File: config.mk
export PLATFORM = asap7
export DESIGN_NAME = prog_clk_div
export DESIGN_NICKNAME = d
export VERILOG_FILES = /design/src/rtl/prog_clk_div.sv
export SDC_FILE = /design/constraint.sdc
export NUM_CORES = 1
export LEC_CHECK = 0
export BUFFER_PORTS_ARGS = -buffer_cell BUFx3_ASAP7_75t_R
export CAP_MARGIN = 30
export CELL_PAD_IN_SITES_DETAIL_PLACEMENT = 2
export CELL_PAD_IN_SITES_GLOBAL_PLACEMENT = 2
export CORE_MARGIN = 3
export CORE_UTILIZATION = 42
export CORNER = WC
export DETAILED_ROUTE_END_ITERATION = 6
export HOLD_SLACK_MARGIN = 15.0
export PLACE_DENSITY = 0.86
export SYNTH_ARGS = -nofsm -noshare
export SYNTH_HDL_FRONTEND = slang
export SYNTH_SLANG_ARGS = --single-unit
File: constraint.sdc
# times in ps, capacitances in fF
create_clock -name i_clk -period 1198 [get_ports i_clk]
set_input_delay 59.9 -clock i_clk [delete_from_list [all_inputs] [get_ports i_clk]]
set_output_delay 59.9 -clock i_clk [all_outputs]
set_load 1 [all_outputs]
File: src/rtl/prog_clk_div.sv
// prog_clk_div
//   Multi-channel runtime-programmable clock divider. Each channel divides i_clk
//   by its active divisor D (D >= 2), producing a ~50% duty clock that is high
//   for ceil(D/2) cycles and a one-cycle tick on the first cycle of each period.
//   New divisors are held as pending and take effect only at a period boundary,
//   so a running period is never cut short. i_sync restarts every enabled channel
//   on the same edge, which phase-aligns all outputs.
//
// Ports
//   i_clk     system clock
//   i_rst     synchronous reset, active-high, dominates all other inputs
//   i_wr_en   divisor write strobe (one write per asserted cycle)
//   i_wr_ch   target channel of the write; out-of-range values are ignored
//   i_wr_div  new divisor; values below 2 disable the channel
//   i_sync    restart all enabled channels' periods on this edge
//   o_clk     divided clock, one bit per channel (registered)
//   o_tick    one-cycle pulse on the first cycle of each period (registered)
//   o_pend    channel holds a written but not yet applied divisor (registered)
module prog_clk_div #(
  parameter  int N_CH    = 4,
  parameter  int WIDTH   = 16,
  parameter  int DEF_DIV = 7,
  localparam int CH_W    = (N_CH > 1) ? $clog2(N_CH) : 1
) (
  input  logic              i_clk,
  input  logic              i_rst,
  input  logic              i_wr_en,
  input  logic [CH_W-1:0]   i_wr_ch,
  input  logic [WIDTH-1:0]  i_wr_div,
  input  logic              i_sync,
  output logic [N_CH-1:0]   o_clk,
  output logic [N_CH-1:0]   o_tick,
  output logic [N_CH-1:0]   o_pend
);

  function automatic logic div_enabled(input logic [WIDTH-1:0] d);
    return d >= WIDTH'(2);
  endfunction

  // High phase is ceil(D/2) cycles; computed one bit wider so D = 2**WIDTH-1
  // cannot overflow.
  function automatic logic clk_level(input logic [WIDTH-1:0] d,
                                     input logic [WIDTH-1:0] n);
    logic [WIDTH:0] high_len;
    high_len = ({1'b0, d} + (WIDTH+1)'(1)) >> 1;
    return div_enabled(d) && ({1'b0, n} < high_len);
  endfunction

  logic                started_p0;
  logic [WIDTH-1:0]    cnt_p0   [N_CH];
  logic [WIDTH-1:0]    div_p0   [N_CH];
  logic [WIDTH-1:0]    pdiv_p0  [N_CH];
  logic [N_CH-1:0]     pend_p0;
  logic [N_CH-1:0]     clk_p0;
  logic [N_CH-1:0]     tick_p0;

  logic [WIDTH-1:0]    cnt_nxt  [N_CH];
  logic [WIDTH-1:0]    div_nxt  [N_CH];
  logic [WIDTH-1:0]    pdiv_nxt [N_CH];
  logic [N_CH-1:0]     pend_nxt;
  logic [N_CH-1:0]     clk_nxt;
  logic [N_CH-1:0]     tick_nxt;
  logic [N_CH-1:0]     wr_hit;
  logic [N_CH-1:0]     boundary;

  // Next-state for every channel. A boundary edge is one that begins a new
  // period: the first edge after reset, a sync edge, the wrap edge of a running
  // period, or any edge of a disabled channel (so a pending divisor written to
  // an idle channel takes effect on the following edge). Only boundaries may
  // promote the pending divisor. A write on a boundary edge lands in pending
  // and waits for the next boundary, since the promotion uses the pending
  // register as it was before this edge.
  always_comb begin
    for (int c = 0; c < N_CH; c++) begin
      cnt_nxt[c]  = cnt_p0[c];
      div_nxt[c]  = div_p0[c];
      pdiv_nxt[c] = pdiv_p0[c];
      pend_nxt[c] = pend_p0[c];
      // Out-of-range channel numbers match no channel index, so they are dropped.
      wr_hit[c]   = i_wr_en && (i_wr_ch == CH_W'(c));
      boundary[c] = !started_p0 || i_sync || !div_enabled(div_p0[c]) ||
                    (cnt_p0[c] == div_p0[c] - WIDTH'(1));

      if (boundary[c]) begin
        if (pend_p0[c]) begin
          div_nxt[c] = pdiv_p0[c];
        end
        pend_nxt[c] = 1'b0;
        cnt_nxt[c]  = '0;
      end else begin
        cnt_nxt[c]  = cnt_p0[c] + WIDTH'(1);
      end

      if (wr_hit[c]) begin
        pdiv_nxt[c] = i_wr_div;
        pend_nxt[c] = 1'b1;
      end

      clk_nxt[c]  = clk_level(div_nxt[c], cnt_nxt[c]);
      tick_nxt[c] = div_enabled(div_nxt[c]) && (cnt_nxt[c] == '0);
    end
  end

  // Stage p0: registered channel state and outputs
  always_ff @(posedge i_clk) begin
    if (i_rst) begin
      started_p0 <= 1'b0;
      pend_p0    <= '0;
      clk_p0     <= '0;
      tick_p0    <= '0;
      for (int c = 0; c < N_CH; c++) begin
        cnt_p0[c] <= '0;
        div_p0[c] <= WIDTH'(DEF_DIV);
      end
    end else begin
      started_p0 <= 1'b1;
      pend_p0    <= pend_nxt;
      clk_p0     <= clk_nxt;
      tick_p0    <= tick_nxt;
      for (int c = 0; c < N_CH; c++) begin
        cnt_p0[c] <= cnt_nxt[c];
        div_p0[c] <= div_nxt[c];
      end
    end
  end

  // Pending divisor is data only; it is qualified by pend_p0, so it needs no reset.
  always_ff @(posedge i_clk) begin
    for (int c = 0; c < N_CH; c++) begin
      pdiv_p0[c] <= pdiv_nxt[c];
    end
  end

  assign o_clk  = clk_p0;
  assign o_tick = tick_p0;
  assign o_pend = pend_p0;

endmodule

==> results of run 1 <==
==> where the power goes <==
group	switching (mW)	internal [mW]	total, mW
clock	0.0636	0.0895	0.153
combinational	0.0352	0.0390	0.0765
sequential	0.0143	0.177	0.191
total	0.113	0.305	0.421
==> cell families after synthesis <==
group           Yosys count  share of synthesized area (%)
simple gates            785                           33.9
compound gates          429                           21.7
xor+xnor                143                           10.7
buf+inv                 175                           5.10
flops                   205                           27.9
fa+ha+maj                11                          0.673
==> sequential cells by signal, indices dropped and copies added (netlist names) <==
name,count
o_clk,4
div_p0,64
o_pend,4
cnt_p0,64
pdiv_p0,64
started_p0,1
o_tick,4
==> layout make-up <==
| type | count | area [um2] |
|---|---|---|
| Fill cell | 3102 | 273 |
| Multi-Input combinational cell | 1368 | 144 |
| Sequential cell | 205 | 59.8 |
| Timing Repair Buffer | 87 | 6.82 |
| Clock buffer | 20 | 6.20 |
| Tap cell | 164 | 4.78 |
| Inverter | 82 | 3.63 |
| Clock inverter | 6 | 0.598 |
==> per-layer routing <==
metal / up-vias / track usage [%] / part of all wire [%]
M4: 58 / 0.856 / 5.4
M2: 9018 / 17.8 / 42
M7: - / 0 / 0
M5: 0 / 0.849 / 1.6
M1: 6189 / - / -
M6: 0 / 0 / 0
M3: 558 / 16.0 / 51
==> how the worst max path moves through the flow <==
stage | start | end | cells after the start
after floorplan | div_p0[1][2]$_SDFF_PP1_ | o_clk[1]$_SDFF_PP0_ | 18
after global placement | div_p0[3][2]$_SDFF_PP1_ | o_clk[3]$_SDFF_PP0_ | 15
after detailed placement | div_p0[3][2]$_SDFF_PP1_ | o_clk[3]$_SDFF_PP0_ | 15
after CTS | div_p0[3][2]$_SDFF_PP1_ | o_clk[3]$_SDFF_PP0_ | 15
after global routing | div_p0[3][2]$_SDFF_PP1_ | o_clk[3]$_SDFF_PP0_ | 15
final | div_p0[3][2]$_SDFF_PP1_ | o_clk[3]$_SDFF_PP0_ | 15
==> Yosys cell counts (21+ instances only) <==
cell / n / share of area, %
DFFHQNx1: 205 / 28
AO21x1: 188 / 7.7
AND3x1: 145 / 5.9
NOR2x1: 142 / 5.8
AND2x2: 124 / 5.1
NAND2x1: 105 / 4.3
XNOR2x2: 89 / 6.7
INVx1: 82 / 1.7
BUFx2: 81 / 2.8
OA21x2: 73 / 3.5
OR3x1: 66 / 2.7
OR2x2: 59 / 2.4
AND4x1: 55 / 2.6
XOR2x2: 52 / 3.9
AOI21x1: 39 / 2.1
OR4x1: 39 / 1.9
OAI21x1: 38 / 2.1
OA211x2: 23 / 1.3
AND5x1: 21 / 1.1
==> what timing repair did <==
action / in CTS / in global routing
hold buffers: 33 / 0
hold endpoints to repair: 73 / 0
gates resized for setup: 0 / 0
==> worst register-to-register path: stages, from the launching register on <==
cell      delay (ps)
DFFHQNx1         123
AND4x2            90
AND4x1           105
AND4x1            65
XNOR2x2           58
AND5x2            40
AO21x1            74
AND2x2            95
AO21x1            73
OR4x1             95
OR3x1             70
AO32x1            52
OR4x1             55
AO22x1            50
AO221x1           50
AOI211x1          23
==> impl_metrics.yaml, run 1 <==
setup_path:
  crit_buf_inv: 0
  start_kind: "register"
  r2r-start: "div_p0[3][2]$_SDFF_PP1_"
  crit_slowest_cell: "DFFHQNx1"
  crit_path_max_fanout: 17
  cp.required_ps: 1294
  critPathMaxStageDelay_ps: 123
  critPathKind: "register to register"
  timing.rr.end: "o_clk[3]$_SDFF_PP0_"
  worst-r2r-cell-count: 15
  critPathTopFamily: "simple AND/OR/NAND/NOR gates"
  arrival_ps: 1239
  worst-r2r-setup-slack_ps: 55
  setup.worst_path.end_class: "register"
  critical_path.cell_chain: "AND4x2, AND4x1, AND4x1, XNOR2x2, AND5x2, AO21x1, AND2x2, AO21x1, OR4x1, OR3x1, AO32x1, OR4x1, AO22x1, AO221x1, AOI211x1"
floorplan:
  rows: 82
  start_util_pct: 43.0
  die_w_um: 28.6
  num_io_pins: 34
  die-area_um2: 817
  core_um2: 499
  die_h_um: 28.6
pwr:
  power.density_nw_per_um2: 1870
  p_total_uw: 421
  vdd_drop_max_uv: 1000
  p_leak_nw: 3060
detailed_routing:
  wl_m4_um: 287
  via_count: 15800
  wl_per_cell_um: 2.74
  wl_mm: 5.29
  first_pass_iters: 4
  m3WireLength_mm: 2.69
  drc: 0
  m2_length_mm: 2.23
  via_per_inst: 8.19
  antenna_left: 0
  detail_route.iter0.violations: 389
synth:
  syn_avg_cell_area_um2: 0.123
  syn_nets: 1770
  synth-main-ff-cell: "DFFHQNx1"
  syn-cell-area_um2: 214
  seq_area_frac_synth_pct: 27.9
  syn_inst: 1748
  ys_warn_count: 1
  async_reset_ff_share_pct: 0
  synth_seq_cells: 205
  synth_cell_type_count: 45
place:
  placed_cells: 1873
  place_ws_ps: 75.0
  hpwl_mm: 3.98
  dpl_cell_area_um2: 216
  gp_congestion: 0.596
  port_buffers: 33
timing:
  postLayoutSetupSlackWorst_ps: 55.5
  min_period_over_period_pct: 95.4
  fmax_ghz: 0.875
  timing_hold_violations_final: 0
  slew_viol_final: 0
  setup_viol: 0
  rsz0062_at_grt: "no"
  min_period_ps: 1143
  holdWs_ps: 34.6
  max-slew-margin-rel_pct: 24.0
  tightest_slew_ps: 243
  fin_worst_skew_ps: 11.4
  tns_ps: 0
job:
  drv_cap: 0
final_layout:
  fin_area_um2: 225
  layout-drive-gt1-share_pct: 32.4
  final_common_cell: "DFFHQNx1"
  layout.cells.non_filler: 1932
  nets: 1781
  area_delta_synth_final_pct: 5.18
  final_util_pct: 45.2
  antenna_cells: 0
  layout_common_cells: "DFFHQNx1, AO21x1, AND3x1, NOR2x1, AND2x2"
clocking:
  cts.sinks: 205
  postCtsSetupBuffers: 0
  htreeDepth: 1
  clk_latency_ps: 122
  tritoncts: "built"
  clockRootBuffer: "BUFx8"
  clockBufferDepth: 3
  clk_pin_slew_ps: 24
  cts_buffers: 15
global_route:
  grt_max_degree: 60
  first_global_vias: 15100
  groute.usage.overall_pct: 7.43
  grt_overflow: 0
  grt_pass1_wl_mm: 8.14
worst_hold_path:
  hp-class: "primary input to register"
  holdCritStartpoint: "i_wr_div[11]"
  min_path_cells: 4
  min_to: "pdiv_p0[1][11]$_DFFE_PP_"
run_status:
  outcome: "complete, no violations"
Power figures use the tool's default switching activity.
==> run 2: changes to the inputs <==
==> config.mk (replaced) <==
export PLATFORM = asap7
export DESIGN_NAME = prog_clk_div
export DESIGN_NICKNAME = d
export VERILOG_FILES = /design/src/rtl/prog_clk_div.sv
export SDC_FILE = /design/constraint.sdc
export NUM_CORES = 1
export LEC_CHECK = 0
export BUFFER_PORTS_ARGS = -buffer_cell BUFx3_ASAP7_75t_R
export CAP_MARGIN = 30
export CORE_MARGIN = 3
export CORE_UTILIZATION = 53
export CORNER = WC
export DETAILED_ROUTE_END_ITERATION = 6
export HOLD_SLACK_MARGIN = 15.0
export PLACE_DENSITY = 0.75
export SYNTH_ARGS = -nofsm -noshare
export SYNTH_HDL_FRONTEND = slang
export SYNTH_SLANG_ARGS = --single-unit
==> impl_metrics.yaml, run 2 (synthesized netlist as in run 1, its figures left out) <==
setup_path:
  critPathMaxStageDelay_ps: 113
  cp.required_ps: 1337
  crit_path_max_fanout: 16
  critPathKind: "register to register"
  critPathTopFamily: "simple AND/OR/NAND/NOR gates"
  crit_slowest_cell: "DFFHQNx1"
  start_kind: "register"
  critical_path.cell_chain: "AND4x1, AND4x1, NOR3x1, OR4x1, NAND3x1, OAI21x1, BUFx3, AOI21x1, AND5x1, NAND2x1, OR3x1, XOR2x2, XNOR2x2, OR5x1, OA211x2, OA21x2"
  setup.worst_path.end_class: "register"
  worst-r2r-cell-count: 16
  arrival_ps: 1249
  crit_buf_inv: 1
  cp.depth: 16
  cp_common_cell: "AND4x1"
final_layout:
  final_util_pct: 57.9
  antenna_cells: 0
  multi_input_comb_area_um2: 144
  final_common_cell: "DFFHQNx1"
  layout-drive-gt1-share_pct: 34.5
  area_delta_synth_final_pct: 6.75
  layout.cells.non_filler: 1972
  nFillCells: 1985
  ff_latch_area_um2: 59.8
  nets: 1827
  fin_area_um2: 229
  layout_common_cells: "DFFHQNx1, AO21x1, AND3x1, NOR2x1, AND2x2"
  largestRegisters: "cnt_p0 x64, div_p0 x64, pdiv_p0 x64"
timing:
  rsz0062_at_grt: "no"
  timing_hold_violations_final: 0
  tns_ps: 0
  min_period_ps: 1110
  slew_viol_final: 0
  fin_worst_skew_ps: 13.9
  postLayoutSetupSlackWorst_ps: 87.6
  max-slew-margin-rel_pct: 20.9
  min_period_over_period_pct: 92.7
  tightest_slew_ps: 253
  fmax_ghz: 0.901
  holdWs_ps: 31.1
  setup_viol: 0
floorplan:
  die-area_um2: 682
  rows: 73
  start_util_pct: 54.3
  core_um2: 395
  num_io_pins: 34
  die_h_um: 26.1
  die_w_um: 26.1
detailed_routing:
  wl_per_cell_um: 2.28
  detail_route.iter0.violations: 481
  m2_length_mm: 1.77
  via_per_inst: 8.05
  drc: 0
  first_pass_iters: 4
  wl_m4_um: 402
  wl_mm: 4.49
  m3WireLength_mm: 2.19
  antenna_left: 0
  via_count: 15900
place:
  placed_cells: 1853
  port_buffers: 33
  hpwl_mm: 3.32
  dpl_cell_area_um2: 216
  place_ws_ps: 99.6
  gp_congestion: 0.597
global_route:
  first_global_vias: 14300
  groute.usage.overall_pct: 7.73
  grt_max_degree: 63
  grt_pass1_wl_mm: 7.13
  grt_overflow: 0
worst_hold_path:
  hp-class: "primary input to register"
  min_path_cells: 5
clocking:
  tritoncts: "built"
  clockBufferDepth: 3
  cts.sinks: 205
  post_cts_resized: 0
  cts_buffers: 28
  clockRootBuffer: "BUFx4"
  htreeDepth: 1
  clk_latency_ps: 149
  clk_pin_slew_ps: 23
pwr:
  p_sw_uw: 109
  p_total_uw: 431
  power.density_nw_per_um2: 1890
  p_leak_nw: 3110
  power_frac_comb_pct: 18.1
  p_sw_share_pct: 25.3
  p_int_uw: 319
  clkPwrFrac_pct: 37.7
  seqPwrFrac_pct: 44.2
  vdd_drop_max_uv: 1090
run_status:
  outcome: "complete, no violations"
job:
  drv_cap: 0
## run 2: cell types whose count changed in the layout (fill, tap and decap cells not counted), sizes merged
cell	previous run	this run
INV	88	84
BUF	107	169
## run 2: area by class of cell
class / instances / share of cell area, %
Multi-Input combinational cell: 1368 / 62.8
Sequential cell: 205 / 26.1
Timing Repair Buffer: 120 / 4.04
Clock buffer: 49 / 3.53
Tap cell: 146 / 1.86
Inverter: 82 / 1.58
Clock inverter: 2 / 0.0828
## run 2: what timing repair did
item / in CTS / in global routing
hold buffers: 68 / 0
setup buffers: 0 / 0
endpoints found under the hold margin: 83 / 0
## run 2: routing by layer
metal | part of all wire, % | track usage, % | up-vias
M1 | - | - | 6294
M2 | 39 | 18.5 | 8647
M3 | 49 | 15.8 | 834
M4 | 9.0 | 1.46 | 94
M5 | 2.7 | 1.45 | 0
M6 | 0 | 0 | 0
M7 | 0 | 0 | -
## run 2: worst min-delay path: stages
cell	delay [ps]
BUFx2	19
BUFx2	23
BUFx2	23
BUFx3	38
NOR2x1	27
## run 2: power groups by stage
| stage | Sequential, mW | Clock (mW) | Combinational, mW |
|---|---|---|---|
| 2_1_floorplan | 0.192 | 0 | 0.0672 |
| 3_3_place_gp | 0.195 | 0 | 0.0725 |
| 3_5_place_dp | 0.195 | 0 | 0.0731 |
| 4_1_cts | 0.190 | 0.164 | 0.0778 |
| 5_1_grt | 0.191 | 0.170 | 0.0819 |
| 6_report | 0.191 | 0.163 | 0.0783 |
## run 2: final timing paths
| path | startpoint | to | slack, ps |
|---|---|---|---|
| worst max-delay path | div_p0[2][2]$_SDFF_PP1_ | o_clk[2]$_SDFF_PP0_ | 88 |
| worst min-delay path | i_rst | div_p0[3][4]$_SDFF_PP0_ | 31 |
| worst max register to register | div_p0[2][2]$_SDFF_PP1_ | o_clk[2]$_SDFF_PP0_ | 88 |
| worst min register to register | cnt_p0[3][0]$_SDFF_PP0_ | cnt_p0[3][0]$_SDFF_PP0_ | 103 |
==> run 3: changes to the inputs <==
--- a/config.mk
+++ b/config.mk
@@ -13,6 +13,7 @@
 export DETAILED_ROUTE_END_ITERATION = 6
 export HOLD_SLACK_MARGIN = 15.0
 export PLACE_DENSITY = 0.75
+export RECOVER_POWER = 50
 export SYNTH_ARGS = -nofsm -noshare
 export SYNTH_HDL_FRONTEND = slang
 export SYNTH_SLANG_ARGS = --single-unit
==> impl_metrics.yaml, run 3 (synthesized netlist as in run 1, its figures left out) <==
worst_hold_path:
  hp-class: "primary input to register"
  holdCritStartpoint: "i_wr_div[5]"
final_layout:
  final_common_cell: "DFFHQNx1"
  layout-drive-gt1-share_pct: 34.3
  antenna_cells: 0
  nFillCells: 1994
  layout_common_cells: "DFFHQNx1, AO21x1, AND3x1, NOR2x1, AND2x2"
  nets: 1827
  area_delta_synth_final_pct: 6.46
  fin_area_um2: 228
  layout.cells.non_filler: 1972
  largestRegisters: "cnt_p0 x64, div_p0 x64, pdiv_p0 x64"
detailed_routing:
  drc: 0
  via_per_inst: 8.02
  wl_m4_um: 402
  m2_length_mm: 1.77
  wl_mm: 4.49
  via_count: 15800
  m3WireLength_mm: 2.19
  antenna_left: 0
  wl_per_cell_um: 2.28
  first_pass_iters: 4
  detail_route.iter0.violations: 420
place:
  placed_cells: 1853
  hpwl_mm: 3.32
  gp_congestion: 0.597
  port_buffers: 33
  dpl_cell_area_um2: 216
floorplan:
  die-area_um2: 682
  num_io_pins: 34
  die_w_um: 26.1
  core_um2: 395
  start_util_pct: 54.3
  die_h_um: 26.1
  rows: 73
global_route:
  grt_max_degree: 63
  grt_overflow: 0
  groute.usage.overall_pct: 7.73
  grt_pass1_wl_mm: 7.13
  first_global_vias: 14300
clocking:
  cts.sinks: 205
  cts_buffers: 28
  clk_latency_ps: 148
  postCtsSetupBuffers: 0
  clockBufferDepth: 3
  clk_pin_slew_ps: 23
  tritoncts: "built"
  clockRootBuffer: "BUFx4"
  htreeDepth: 1
timing:
  timing_hold_violations_final: 0
  holdWs_ps: 35.9
  max-slew-margin-rel_pct: -126
  rsz0062_at_grt: "no"
  tightest_slew_ps: 724
  setup_viol: 0
  fmax_ghz: 0.900
  tns_ps: 0
  slew_viol_final: 63
  fin_worst_skew_ps: 12.5
  min_period_over_period_pct: 92.7
  min_period_ps: 1111
setup_path:
  crit_path_max_fanout: 16
  cp.required_ps: 1336
  arrival_ps: 1248
  crit_start: "div_p0[2][2]$_SDFF_PP1_"
  r2r-start: "div_p0[2][2]$_SDFF_PP1_"
  start_kind: "register"
  critPathKind: "register to register"
  setup.worst_path.end_class: "register"
run_status:
  outcome: "finished, violations left"
  violations: "capacitance limit, slew limit"
pwr:
  power.density_nw_per_um2: 1890
  vdd_drop_max_uv: 1100
  p_leak_nw: 3090
job:
  drv_cap: 1
==> run 3: per-stage QoR <==
step / setup slack (ps) / power, mW / utilization (%)
2_1_floorplan: 184 / 0.259 / -
3_3_place_gp: 115 / 0.268 / 54.6
3_5_place_dp: 99.6 / 0.269 / 54.6
4_1_cts: 98.8 / 0.432 / 57.9
5_1_grt: 56.6 / 0.443 / 57.8
6_report: 87.2 / 0.431 / 57.8
==> run 3: critical path, stage by stage (launching register included) <==
cell	delay, ps
DFFHQNx1	113
AND4x1	110
AND4x1	85
NOR3x1	28
OR4x1	72
NAND3x1	73
OAI21x1	68
BUFx3	70
AOI21x1	55
AND5x1	74
NAND2x1	25
OR3x1	56
XOR2x2	61
XNOR2x2	55
OR5x1	71
OA211x2	50
OA21x2	28
==> run 3: final timing paths <==
| kind | to | slack (ps) | cells past startpoint |
|---|---|---|---|
| worst min-delay path | pdiv_p0[0][5]$_DFFE_PP_ | 36 | 5 |
| worst max register to register | o_clk[2]$_SDFF_PP0_ | 87 | 16 |
| worst max-delay path | o_clk[2]$_SDFF_PP0_ | 87 | 16 |
| worst min register to register | cnt_p0[3][0]$_SDFF_PP0_ | 103 | 1 |
==> run 3: cell type report <==
type / count / area (um2) / area share, %
clock buffer: 49 / 8.08 / 3.54
sequential: 205 / 59.8 / 26.2
multi-input combinational: 1368 / 143 / 62.8
inverter: 82 / 3.59 / 1.57
clock inverter: 2 / 0.190 / 0.0831
tap: 146 / 4.26 / 1.87
timing repair buffer: 120 / 9.01 / 3.95
==> run 3: what timing repair did <==
item,in CTS,in global routing
hold buffers,68,0
endpoints found under the setup margin,0,0
endpoints found under the hold margin,83,0
resized for setup,0,0
==> run 3: power by group <==
part           total [mW]  leakage (nW)  internal (mW)  switching (mW)
Clock               0.163           156          0.102          0.0608
Sequential          0.191           567          0.176          0.0136
Combinational      0.0779          2370         0.0409          0.0347
==> run 3: per-layer routing <==
metal / up-vias / GRT usage, % / part of all wire, %
M7: - / 0 / 0
M6: 0 / 0 / 0
M5: 0 / 1.45 / 2.8
M4: 91 / 1.46 / 8.9
M3: 851 / 15.8 / 49
M2: 8578 / 18.5 / 39
M1: 6294 / - / -
